$ cat src/rtl/mult_share_arbiter_pkg.sv
// mult_arb_pkg: shared widths, clog2 helper and tag pipeline entry type
package mult_arb_pkg;
  localparam int MAX_REQ = 8;
  localparam int MAX_ID_W = 3;
  function automatic int clog2(input int n);
    int r;
    r = 0;
    for (int i = 0; i < 31; i++) if ((1 << i) < n) r = i + 1;
    return r;
  endfunction
  function automatic int id_w(input int n);
    return (n < 2) ? 1 : clog2(n);
  endfunction
  function automatic int prod_w(input int w);
    return 2 * w;
  endfunction
  typedef struct packed {
    logic                v;
    logic [MAX_ID_W-1:0] id;
  } tag_t;
endpackage

$ cat src/rtl/mult_share_arbiter_if.sv
// mult_share_arbiter_if: requester, multiplier and result signals of the shared multiplier
interface mult_share_arbiter_if #(parameter int NUM_REQ = 4, parameter int DATA_W = 8);
  import mult_arb_pkg::*;
  localparam int ID_W = id_w(NUM_REQ);
  localparam int PROD_W = prod_w(DATA_W);
  logic [NUM_REQ-1:0]        req_valid;
  logic [NUM_REQ-1:0]        req_ready;
  logic [NUM_REQ*DATA_W-1:0] req_a;
  logic [NUM_REQ*DATA_W-1:0] req_b;
  logic [DATA_W-1:0]         mul_a;
  logic [DATA_W-1:0]         mul_b;
  logic [PROD_W-1:0]         mul_p;
  logic [NUM_REQ-1:0]        res_valid;
  logic [PROD_W-1:0]         res_data;
  logic [ID_W-1:0]           res_id;
  logic                      idle;
  modport slave (
    input  req_valid, req_a, req_b, mul_p,
    output req_ready, mul_a, mul_b, res_valid, res_data, res_id, idle
  );
  modport master (
    output req_valid, req_a, req_b, mul_p,
    input  req_ready, mul_a, mul_b, res_valid, res_data, res_id, idle
  );
endinterface

$ cat src/rtl/mult_share_arbiter_rr_arbiter.sv
// rr_arbiter: combinational round-robin grant, search starts at ptr and wraps
module rr_arbiter import mult_arb_pkg::*; #(
  parameter int NUM_REQ = 4,
  parameter int ID_W = id_w(NUM_REQ)
) (
  input  logic [NUM_REQ-1:0] req,
  input  logic [ID_W-1:0]    ptr,
  output logic [NUM_REQ-1:0] grant,
  output logic [ID_W-1:0]    idx,
  output logic               any
);
  logic [ID_W-1:0] j;
  // walk offsets from farthest to nearest so the nearest valid index wins
  always_comb begin
    grant = '0;
    idx = '0;
    any = 1'b0;
    j = '0;
    for (int k = NUM_REQ - 1; k >= 0; k--) begin
      j = ID_W'((int'(ptr) + k) % NUM_REQ);
      if (req[j]) begin
        grant = '0;
        grant[j] = 1'b1;
        idx = j;
        any = 1'b1;
      end
    end
  end
endmodule

$ cat src/rtl/mult_share_arbiter.sv
// mult_share_arbiter: round-robin sharing of one fixed-latency multiplier with tag-routed results
module mult_share_arbiter import mult_arb_pkg::*; #(
  parameter int NUM_REQ = 4,
  parameter int DATA_W = 8,
  parameter int MULT_LAT = 3
) (
  input logic clk,
  input logic rst_n,
  mult_share_arbiter_if.slave bus
);
  localparam int ID_W = id_w(NUM_REQ);
  logic [NUM_REQ-1:0] grant;
  logic [ID_W-1:0]    gidx;
  logic [ID_W-1:0]    ptr;
  logic               gany;
  logic               hs;
  logic               busy;
  tag_t               tag [MULT_LAT+1];
  rr_arbiter #(.NUM_REQ(NUM_REQ), .ID_W(ID_W)) u_rr (
    .req(bus.req_valid), .ptr(ptr), .grant(grant), .idx(gidx), .any(gany)
  );
  assign bus.req_ready = rst_n ? grant : '0;
  assign hs = rst_n & gany;
  always_comb begin
    busy = 1'b0;
    for (int s = 0; s <= MULT_LAT; s++) busy = busy | tag[s].v;
  end
  assign bus.idle = !hs && !busy;
  // last tag stage lines up with mul_p, so the product is captured with its owner id
  always_ff @(posedge clk or negedge rst_n)
    if (!rst_n) begin
      ptr <= '0;
      bus.mul_a <= '0;
      bus.mul_b <= '0;
      for (int s = 0; s <= MULT_LAT; s++) tag[s] <= '0;
      bus.res_valid <= '0;
      bus.res_data <= '0;
      bus.res_id <= '0;
    end else begin
      if (hs) begin
        ptr <= (gidx == ID_W'(NUM_REQ - 1)) ? '0 : gidx + 1'b1;
        bus.mul_a <= bus.req_a[gidx*DATA_W +: DATA_W];
        bus.mul_b <= bus.req_b[gidx*DATA_W +: DATA_W];
      end
      tag[0] <= '{v: hs, id: MAX_ID_W'(gidx)};
      for (int s = 1; s <= MULT_LAT; s++) tag[s] <= tag[s-1];
      bus.res_valid <= tag[MULT_LAT].v ? NUM_REQ'(1) << tag[MULT_LAT].id : '0;
      if (tag[MULT_LAT].v) begin
        bus.res_data <= bus.mul_p;
        bus.res_id <= tag[MULT_LAT].id[ID_W-1:0];
      end
    end
endmodule
$ cat src/flat_wrapper.sv
// flat-port wrapper written by rule: the top's interface ports become plain ports
module mult_share_arbiter_flat import mult_arb_pkg::*;
#(
  parameter int NUM_REQ = 4,
  parameter int DATA_W = 8,
  parameter int MULT_LAT = 3
)
  (clk, rst_n, bus_req_valid, bus_req_a, bus_req_b, bus_mul_p, bus_req_ready, bus_mul_a, bus_mul_b, bus_res_valid, bus_res_data, bus_res_id, bus_idle);
  mult_share_arbiter_if #(.NUM_REQ(NUM_REQ), .DATA_W(DATA_W)) bus_i ();
  input logic clk;
  input logic rst_n;
  input wire logic [$bits(bus_i.req_valid)-1:0] bus_req_valid;
  input wire logic [$bits(bus_i.req_a)-1:0] bus_req_a;
  input wire logic [$bits(bus_i.req_b)-1:0] bus_req_b;
  input wire logic [$bits(bus_i.mul_p)-1:0] bus_mul_p;
  output wire logic [$bits(bus_i.req_ready)-1:0] bus_req_ready;
  output wire logic [$bits(bus_i.mul_a)-1:0] bus_mul_a;
  output wire logic [$bits(bus_i.mul_b)-1:0] bus_mul_b;
  output wire logic [$bits(bus_i.res_valid)-1:0] bus_res_valid;
  output wire logic [$bits(bus_i.res_data)-1:0] bus_res_data;
  output wire logic [$bits(bus_i.res_id)-1:0] bus_res_id;
  output wire logic [$bits(bus_i.idle)-1:0] bus_idle;
  assign bus_i.req_valid = bus_req_valid;
  assign bus_i.req_a = bus_req_a;
  assign bus_i.req_b = bus_req_b;
  assign bus_i.mul_p = bus_mul_p;
  assign bus_req_ready = bus_i.req_ready;
  assign bus_mul_a = bus_i.mul_a;
  assign bus_mul_b = bus_i.mul_b;
  assign bus_res_valid = bus_i.res_valid;
  assign bus_res_data = bus_i.res_data;
  assign bus_res_id = bus_i.res_id;
  assign bus_idle = bus_i.idle;
  mult_share_arbiter #(.NUM_REQ(NUM_REQ), .DATA_W(DATA_W), .MULT_LAT(MULT_LAT)) u_core (.clk(clk), .rst_n(rst_n), .bus(bus_i));
endmodule
$ cat config.mk
export PLATFORM = asap7
export DESIGN_NAME = mult_share_arbiter_flat
export DESIGN_NICKNAME = d
export VERILOG_FILES = /design/src/rtl/mult_share_arbiter_pkg.sv /design/src/rtl/mult_share_arbiter_if.sv /design/src/rtl/mult_share_arbiter_rr_arbiter.sv /design/src/rtl/mult_share_arbiter.sv /design/src/flat_wrapper.sv
export SDC_FILE = /design/constraint.sdc
export NUM_CORES = 1
export LEC_CHECK = 0
export ABC_AREA = 1
export BUFFER_PORTS_ARGS = -buffer_cell BUFx2_ASAP7_75t_R
export CAP_MARGIN = 15
export CORE_ASPECT_RATIO = 1.25
export CORE_MARGIN = 2
export CORE_UTILIZATION = 30
export CORNER = TC
export CTS_CLUSTER_DIAMETER = 10
export DETAILED_ROUTE_END_ITERATION = 8
export GPL_TIMING_DRIVEN = 0
export PLACE_DENSITY = 0.58
export RECOVER_POWER = 100
export SLEW_MARGIN = 40
export SYNTH_ARGS = -nofsm -noshare
export SYNTH_HDL_FRONTEND = slang
export SYNTH_HIERARCHICAL = 1
export SYNTH_MINIMUM_KEEP_SIZE = 0
export SYNTH_SLANG_ARGS = --single-unit
$ cat constraint.sdc
# times in ps, capacitances in fF
create_clock -name clk -period 450 [get_ports clk]
set_input_delay 22.5 -clock clk [delete_from_list [all_inputs] [get_ports clk]]
set_output_delay 22.5 -clock clk [all_outputs]
set_load 5 [all_outputs]
==> results of run 1 <==
state kept, by name, summed over array words and instances, names as in the netlist:
signal	count
u_core/bus.mul_a	8
u_core/bus.mul_b	8
u_core/bus.res_data	16
u_core/bus.res_id	2
u_core/bus.res_valid	4
u_core/ptr	2
u_core/tag	12
timing repair:
action / 4_1_cts / 5_1_grt
setup endpoints to repair: 0 / 0
endpoints found under the hold margin: 84 / 27
hold buffers: 97 / 3
kinds of logic (layout without fill, tap and decap cells):
group                     Yosys count  in the layout  share of synthesized area [%]
xor gates and xnor gates            2              2                          0.684
DFF                                52             52                           38.5
buffers and inverters             133            370                           16.0
AOI/OAI and AO/OA                 126            126                           27.8
other                               1             52                         0.0855
and+or+nand+nor                    95             95                           16.8
per-layer routing:
metal | share of wire [%] | vias up | GRT usage, %
M1 | - | 1748 | -
M2 | 40 | 2219 | 12.4
M3 | 46 | 216 | 10.9
M4 | 8.8 | 55 | 2.10
M5 | 5.3 | 0 | 2.05
M6 | 0 | 0 | 0
M7 | 0 | - | 0
metrics by stage:
stage,cell area (µm²),setup slack (ps),hold slack (ps),cells
3_5_place_dp,65.8,66.5,46.5,693
2_1_floorplan,53.4,96.9,1.34,460
4_1_cts,73.6,35.4,5.53,798
5_1_grt,73.6,8.55,9.38,803
3_3_place_gp,65.8,68.4,46.3,693
6_report,73.6,27.6,9.99,803
cells in the mapped netlist (4+ instances only):
cell         instances
NOR2x1              50
BUFx6f               8
INVx1              104
DFFASRHQNx1         52
AND2x2              13
OAI21x1             29
NAND2x1             25
AOI21x1             72
BUFx3                5
AO21x1              20
BUFx12f              4
INVx2                4
worst max-delay path: stages (launching register included):
cell,delay [ps]
DFFASRHQNx1,69
INVx1,17
BUFx6f,23
BUFx12f,21
NOR2x1,17
OAI21x1,24
OAI21x1,34
AND2x2,32
AOI21x1,19
BUFx6f,24
INVx4,13
BUFx2,44
AOI21x1,20
AOI21x1,13
AOI21x1,13
BUFx2,19
worst min path at each step:
stage | from | to | slack [ps] | depth (start not counted)
final | bus_req_b[27] | u_core/bus.mul_b[3]$_DFFE_PN0P_ | 10 | 6
after global routing | bus_mul_p[10] | u_core/bus.res_data[10]$_DFFE_PN0P_ | 9 | 4
after CTS | rst_n | u_core/bus.mul_a[0]$_DFFE_PN0P_ | 6 | 2
after detailed placement | bus_mul_p[10] | u_core/bus.res_data[10]$_DFFE_PN0P_ | 46 | 2
after global placement | bus_mul_p[10] | u_core/bus.res_data[10]$_DFFE_PN0P_ | 46 | 2
after floorplan | rst_n | u_core/bus.mul_a[0]$_DFFE_PN0P_ | 1 | 0
report_power, final:
part / switching, mW / total [mW] / internal [mW]
Sequential: 0.0180 / 0.209 / 0.191
Combinational: 0.531 / 0.889 / 0.358
Clock: 0.0479 / 0.0719 / 0.0240
Total: 0.597 / 1.17 / 0.573
layout make-up:
| cell class | instances | area [µm²] |
|---|---|---|
| tie | 52 | 2.27 |
| clock buffer | 5 | 0.510 |
| timing repair buffer | 229 | 16.7 |
| inverter | 113 | 5.15 |
| multi-input combinational | 223 | 23.1 |
| tap | 106 | 3.09 |
| sequential | 52 | 19.7 |
| fill | 904 | 92.5 |
| clock inverter | 3 | 0.277 |
| buffer | 20 | 2.84 |
==> flow_summary_export.csv, run 1 <==
group,metric,value,unit
status,status,"finished clean",
floorplanning,die_h,18.6,µm
route,via_per_inst,5.28,
yosys,ys.flop_type,"DFFASRHQNx1",
timing,min_period,422,ps
cells_and_area,nets,782,
yosys,synth_cells,409,
cts,cts_buffers,5,
timing,fin_tns_setup,0,ps
yosys,yosys.area.top_type_share,38.5,%
global_routing,grt_max_degree,58,
route,first_pass_iters,3,
placed_design,place.gp.congestion,0.527,
timing,max_slew_margin,62.1,%
global_routing,track_usage,5.61,%
route,wl_m2,539,µm
yosys,synthArstFlopShare,100,%
route,totalWireLength,1.36,mm
run,drv_cap,0,
cells_and_area,final_common_cell,"BUFx2",
floorplanning,start_util,30.8,%
global_routing,grt_overflow,0,
route,postRouteAntennaNets,0,
cts,cts_tree,"done",
placed_design,port_buffers,127,
floorplanning,die-area,292,µm²
setup_path,r2r-start,"u_core/ptr[0]$_DFFE_PN0P_",
setup_path,required,494,ps
pwr,powerDensity,15900,nW/µm²
cts,clockRootBuffer,"BUFx4",
pwr,p_leak,48.9,nW
cts,cts_max_level,2,
setup_path,end_kind,"register",
setup_path,cp-endpoint,"u_core/bus.mul_a[4]$_DFFE_PN0P_",
yosys,synth_area_leaders,"DFFASRHQNx1 39%, AOI21x1 16%, INVx1 8.9%",
setup_path,critPathArrivalTime,467,ps
yosys,yosys_warnings,34,
route,drt_first_iter_violations,100,
cts,worstSkewPairLatency,60,ps
pwr,peakVddDrop,0.00530,V
route,via_count,4238,
setup_path,crit_type,"reg -> reg",
yosys,syn_area,51.2,µm²
floorplanning,rows,53,
global_routing,grt_pass1_vias,4196,
route,dr_wl_m4,119,µm
yosys,yosysTopAreaCell,"DFFASRHQNx1",
cts,postCtsSetupBuffers,0,
route,wl_m3,627,µm
cells_and_area,fin_util,44.3,%
setup_path,critPathMaxFanout,10,
yosys,ys_seq_area_share,38.5,%
cts,clkTransAtPathRegs,32,ps
timing,maxClockFrequency,2.37,GHz
cells_and_area,layout_common_cells,"234 x BUFx2, 107 x INVx1, 72 x AOI21x1",
route,post-route-drc-count,0,
setup_path,r2r_slack,28,ps
yosys,syn_avg_cell_area,0.125,µm²
setup_path,rr_endpoint,"u_core/bus.mul_a[4]$_DFFE_PN0P_",
global_routing,grt_pass1_wl,2.14,mm
cells_and_area,antennaDiodeCount,0,
timing,setup_violations,0,
setup_path,startpoint_type,"register",
yosys,ys_types,30,
hold_path,hp-class,"in -> reg",
timing,finalCritPeriodShare,93.9,%
yosys,synth-seq-cells,52,
timing,hold_violations,0,
pwr,finalPower,1.17,mW
cts,clock_path_buffers,2,
floorplanning,die_w,15.7,µm
floorplanning,core_area,166,µm²
route,wire_per_inst,1.69,µm
setup_path,r2r_cells,15,
placed_design,dp.final_hpwl,1.06,mm
setup_path,critPathLaunch,"u_core/ptr[0]$_DFFE_PN0P_",
cts,cts.sinks,52,
timing,grt_setup_unrepaired,"no",
cts,cts_resized,0,
cells_and_area,syn2layout_area_growth,43.9,%
timing,finalClockSkew,4.29,ps
timing,drv_slew,0,
cells_and_area,drive_gt1_share,40.2,%
timing,worst_pin_slew,121,ps
floorplanning,io_pins,129,
(Power assumes the default switching activity.)
==> run 2: changes to the inputs <==
Settings changed: PLACE_DENSITY 0.58 to 0.6.
Clock period 450 ps to 350 ps, I/O delays scaled along.
==> run 2 against run 1 <==
Against the previous run: the run now ends with negative setup slack unresolved; critical path depth shrank 4; non-clock buffer count grew 39; final cell count grew 4.9%; sequential power grew 28%; final area grew 8.7%; via count grew 7.2%; routed wire length grew 9.6%; largest cell class is now non-clock buffers; highest routed layer unchanged.
==> flow_summary_export.csv, run 2 (synthesis results as in run 1) <==
group,metric,value,unit
status,status,"finished, violations left",
status,violations,"negative setup slack",
route,first_pass_iters,4,
timing,min_period,367,ps
timing,fin_ws,-16.9,ps
timing,max_slew_margin,64.6,%
cts,clock_path_buffers,2,
route,via_per_inst,5.39,
floorplanning,rows,53,
timing,maxClockFrequency,2.73,GHz
timing,setup_violations,20,
global_routing,grt_max_degree,58,
cells_and_area,top_register,"u_core/bus.res_data",
timing,fin_tns_setup,-135,ps
setup_path,critPathArrivalTime,349,ps
cells_and_area,nets,821,
pwr,switching_share,48.0,%
route,via_count,4542,
floorplanning,core_area,166,µm²
timing,grt_setup_unrepaired,"yes",
route,wire_per_inst,1.77,µm
route,postRouteAntennaNets,0,
cts,cts_buffers,5,
global_routing,grt_pass1_vias,4590,
floorplanning,die_w,15.7,µm
timing,finalClockSkew,3.83,ps
run,drv_cap,0,
floorplanning,die_h,18.6,µm
timing,hold_violations,0,
placed_design,dp.final_hpwl,1.07,mm
setup_path,crit_type,"in -> out",
global_routing,track_usage,6.24,%
setup_path,critPathMaxFanout,25,
setup_path,required,333,ps
global_routing,grt_overflow,0,
cells_and_area,largest_register_ffs,16,
setup_path,end_kind,"output pin",
timing,finalCritPeriodShare,105,%
pwr,clockPowerShare,5.7,%
setup_path,startpoint_type,"input port",
hold_path,hp-class,"in -> reg",
pwr,peakVddDrop,0.00875,V
timing,worst_pin_slew,113,ps
floorplanning,start_util,30.8,%
cts,cts_max_level,2,
cells_and_area,final_common_cell,"BUFx2",
route,drt_first_iter_violations,29,
cts,cts.sinks,52,
floorplanning,die-area,292,µm²
global_routing,grt_pass1_wl,2.37,mm
pwr,powerDensity,21300,nW/µm²
timing,drv_slew,0,
floorplanning,io_pins,129,
cts,clkTransAtPathRegs,32,ps
cells_and_area,antennaDiodeCount,0,
pwr,p_leak,58.1,nW
pwr,pwr-share-seq,15.8,%
cells_and_area,reg_top3,"u_core/bus.res_data: 16 flops, u_core/tag: 12 flops",
route,totalWireLength,1.49,mm
placed_design,port_buffers,127,
timing,whs,2.76,ps
cts,worstSkewPairLatency,59,ps
cts,clockRootBuffer,"BUFx4",
pwr,switching_power,0.816,mW
cells_and_area,fillCellCount,847,
cells_and_area,drive_gt1_share,44.6,%
cts,cts_tree,"done",
pwr,combPwrFrac,78.5,%
cells_and_area,syn2layout_area_growth,56.4,%
route,post-route-drc-count,0,
placed_design,place.gp.congestion,0.543,
cells_and_area,layout_common_cells,"242 x BUFx2, 103 x INVx1, 72 x AOI21x1",
pwr,p_int,0.886,mW
==> run 2: layer usage <==
layer | global-route usage, % | up-vias | wire, µm
M7 | 0 | - | 0
M2 | 13.4 | 2400 | 560
M3 | 12.6 | 250 | 708
M1 | - | 1826 | -
M5 | 2.23 | 0 | 80
M4 | 2.11 | 66 | 139
M6 | 0 | 0 | 0
==> run 2: final timing paths <==
kind	start	end	slack, ps	cells after the start
max in group asynchronous	rst_n	u_core/ptr[1]$_DFFE_PN0P_	228	6
max	rst_n	bus_idle	-17	11
max reg2reg	u_core/ptr[0]$_DFFE_PN0P_	u_core/bus.mul_a[1]$_DFFE_PN0P_	-9	14
min in group asynchronous	rst_n	u_core/bus.mul_b[4]$_DFFE_PN0P_	9	5
min	bus_req_b[8]	u_core/bus.mul_b[0]$_DFFE_PN0P_	3	6
min reg2reg	u_core/tag[8]$_DFF_PN0_	u_core/tag[4]$_DFF_PN0_	43	1
==> run 2: power by group through the flow <==
| stage | clock (mW) | combinational (mW) | sequential [mW] |
|---|---|---|---|
| after floorplan | 0 | 0.885 | 0.271 |
| after global placement | 0 | 1.03 | 0.274 |
| after detailed placement | 0 | 1.04 | 0.274 |
| after CTS | 0.100 | 1.33 | 0.268 |
| after global routing | 0.104 | 1.40 | 0.271 |
| final | 0.0976 | 1.34 | 0.268 |
==> run 2: per-stage QoR <==
stage               utilization [%]  cells  power, mW  cell area [µm²]  worst slack [ps]
floorplan                         -    460       1.16             53.4             -2.98
global placement               39.6    693       1.31             65.8             -31.4
detailed placement             39.6    693       1.32             65.8             -31.2
CTS                            47.6    835       1.70             79.1             -7.39
global route                   48.2    842       1.77             80.0             -28.1
finish                         48.2    842       1.70             80.0             -16.9
==> run 2: repair_timing <==
| action | 4_1_cts | 5_1_grt |
|---|---|---|
| gates cloned | 3 | 0 |
| endpoints found under the setup margin | 22 | 22 |
| setup buffers | 17 | 3 |
| hold buffers | 115 | 2 |
| gates resized for setup | 47 | 1 |
| endpoints found under the hold margin | 84 | 8 |
| pin swaps | 10 | 14 |
==> run 2: critical path, cell delays in order <==
cell     delay, ps
BUFx2           15
BUFx2           18
BUFx2           18
BUFx2           21
BUFx2           56
BUFx16f         44
AND2x4          34
INVx6           15
BUFx12f         23
AND4x2          34
BUFx2           29
==> run 2: cell type report <==
type                            instances  area [µm²]  area share (%)
Multi-Input combinational cell        223        23.4            29.3
Timing Repair Buffer                  268        21.4            26.7
Sequential cell                        52        19.7            24.6
Inverter                              113        5.37            6.70
Buffer                                 20        3.92            4.90
Tap cell                              106        3.09            3.86
Tie cell                               52        2.27            2.84
Clock buffer                            6       0.685           0.856
Clock inverter                          2       0.175           0.219
==> run 3: changes to the inputs <==
Settings changed: CORE_UTILIZATION 30 to 48, PLACE_DENSITY 0.6 to 0.84.
==> run 3 against run 2 <==
Against the previous run: the run still ends with negative setup slack unresolved; clock skew rose by 0.22 ps; combinational power shrank 8%; sequential share of layout area up 0.91 points; clock power down 7.6%; non-clock buffer count down 11; register-to-register slack better by 5 ps; routed wire length up 0.81%; hold slack improved by 3.5 ps; clock-buffer cell count is the same; first-iteration DRC count rose to 3.1 times the previous value; final area shrank 3.6%; sequential cell count unchanged; critical path type is now reg -> reg.
==> flow_summary_export.csv, run 3 (synthesis results as in run 1) <==
group,metric,value,unit
status,status,"finished, violations left",
status,violations,"negative setup slack",
cells_and_area,fin_area,77.2,µm²
setup_path,crit_type,"reg -> reg",
setup_path,startpoint_type,"register",
floorplanning,die_w,13.2,µm
run,drv_cap,0,
cts,cts_tree,"done",
setup_path,critPathMaxFanout,10,
cells_and_area,syn2layout_area_growth,50.8,%
pwr,powerDensity,20600,nW/µm²
setup_path,critPathArrivalTime,395,ps
timing,max_slew_margin,43.4,%
setup_path,r2r_slack,-4,ps
timing,finalCritPeriodShare,101,%
cells_and_area,top_register,"u_core/bus.res_data",
timing,finalClockSkew,4.06,ps
timing,maxClockFrequency,2.83,GHz
placed_design,port_buffers,127,
route,dr_wl_m4,181,µm
floorplanning,die_h,15.5,µm
route,post-route-drc-count,0,
cells_and_area,reg_top3,"u_core/bus.res_data: 16 flops, u_core/tag: 12 flops",
placed_design,place_area,65.1,µm²
setup_path,rr_endpoint,"u_core/bus.mul_a[3]$_DFFE_PN0P_",
setup_path,r2r-start,"u_core/ptr[0]$_DFFE_PN0P_",
pwr,p_leak,54.4,nW
hold_path,worstHoldEndpoint,"u_core/bus.mul_a[0]$_DFFE_PN0P_",
global_routing,grt_pass1_vias,4649,
placed_design,dp.final_hpwl,976,µm
timing,fin_ws,-3.86,ps
setup_path,end_kind,"register",
placed_design,place.gp.congestion,0.543,
route,wire_per_inst,1.85,µm
route,via_count,4748,
global_routing,track_usage,8.58,%
floorplanning,rows,42,
route,wl_m3,754,µm
cells_and_area,layout_common_cells,"240 x BUFx2, 104 x INVx1, 72 x AOI21x1",
hold_path,holdCritStartpoint,"bus_req_a[8]",
global_routing,grt_overflow,0,
route,drt_first_iter_violations,89,
timing,drv_slew,0,
setup_path,r2r_cells,14,
timing,grt_setup_unrepaired,"yes",
cts,cts_buffers,5,
hold_path,hp-class,"in -> reg",
route,wl_m2,473,µm
setup_path,required,391,ps
cells_and_area,drive_gt1_share,43.6,%
timing,hold_violations,0,
global_routing,grt_max_degree,56,
cells_and_area,nets,810,
cells_and_area,antennaDiodeCount,0,
floorplanning,core_area,104,µm²
timing,min_period,354,ps
floorplanning,io_pins,129,
cells_and_area,final_common_cell,"BUFx2",
route,first_pass_iters,4,
timing,worst_pin_slew,181,ps
cts,worstSkewPairLatency,58,ps
floorplanning,die-area,206,µm²
cts,cts.sinks,52,
timing,fin_tns_setup,-25.5,ps
cells_and_area,largest_register_ffs,16,
global_routing,grt_pass1_wl,2.35,mm
route,postRouteAntennaNets,0,
cts,clockRootBuffer,"BUFx4",
cts,clock_path_buffers,2,
cts,cts_max_level,2,
route,via_per_inst,5.87,
cts,clkTransAtPathRegs,30,ps
route,totalWireLength,1.50,mm
pwr,peakVddDrop,0.00758,V
timing,setup_violations,12,
floorplanning,start_util,49.2,%
pwr,finalPower,1.59,mW
hold_path,hold_depth,6,
==> run 3: where the power goes <==
group	switching, mW	internal [mW]	total [mW]
Combinational	0.721	0.512	1.23
Sequential	0.0241	0.245	0.269
Clock	0.0580	0.0322	0.0902
==> run 3: critical path, stage by stage (launching register included) <==
cell and delay (ps):
DFFASRHQNx1 64, INVx1 14, BUFx6f 23, BUFx12f 22, NOR2x2 14, NOR2x1 15
OAI21x1 28, INVx2 16, NAND2x1 16, OAI21x1 16, BUFx12 32, BUFx12f 23
AOI21x1 17, OAI21x1 15, AOI21x1 12
==> run 3: metrics by stage <==
stage,instances,hold slack (ps),setup slack (ps),util [%]
after floorplan,460,-3.66,-2.98,-
after global placement,671,41.3,-27.0,62.5
after detailed placement,671,41.4,-33.3,62.6
after CTS,805,5.31,-4.88,73.6
after global routing,809,5.76,-16.0,74.1
final,809,6.30,-3.86,74.1
==> run 3: layer usage <==
layer | global-route usage [%] | share of wire, %
M7 | 0 | 0
M4 | 3.68 | 12
M2 | 16.4 | 32
M6 | 0 | 0
M3 | 18.2 | 50
M5 | 3.36 | 6.1
==> run 3: cell type report <==
class,instances,area (µm²)
flip-flops and latches,52,19.7
tie cells,52,2.27
clock inverters,2,0.190
well taps,84,2.45
plain buffers,19,3.30
repair buffers,258,19.7
multi-input cells,223,23.4
clock buffers,6,0.583
fillers,439,26.9
inverters,113,5.55
==> run 3: timing repair <==
action | 4_1_cts | 5_1_grt
endpoints found under the hold margin | 84 | 0
gates cloned | 2 | 0
hold buffers | 115 | 0
pin swaps | 7 | 3
resized for setup | 35 | 3
setup buffers | 10 | 4
endpoints found under the setup margin | 22 | 21
==> run 3: worst max-delay path by stage <==
| stage | endpoint | start |
|---|---|---|
| after detailed placement | u_core/bus.mul_a[2]$_DFFE_PN0P_ | u_core/ptr[0]$_DFFE_PN0P_ |
| after CTS | bus_req_ready[1] | u_core/ptr[0]$_DFFE_PN0P_ |
| after global placement | u_core/bus.mul_a[2]$_DFFE_PN0P_ | u_core/ptr[0]$_DFFE_PN0P_ |
| final | u_core/bus.mul_a[3]$_DFFE_PN0P_ | u_core/ptr[0]$_DFFE_PN0P_ |
| after floorplan | u_core/bus.mul_a[0]$_DFFE_PN0P_ | u_core/ptr[0]$_DFFE_PN0P_ |
| after global routing | u_core/bus.mul_a[1]$_DFFE_PN0P_ | u_core/ptr[0]$_DFFE_PN0P_ |
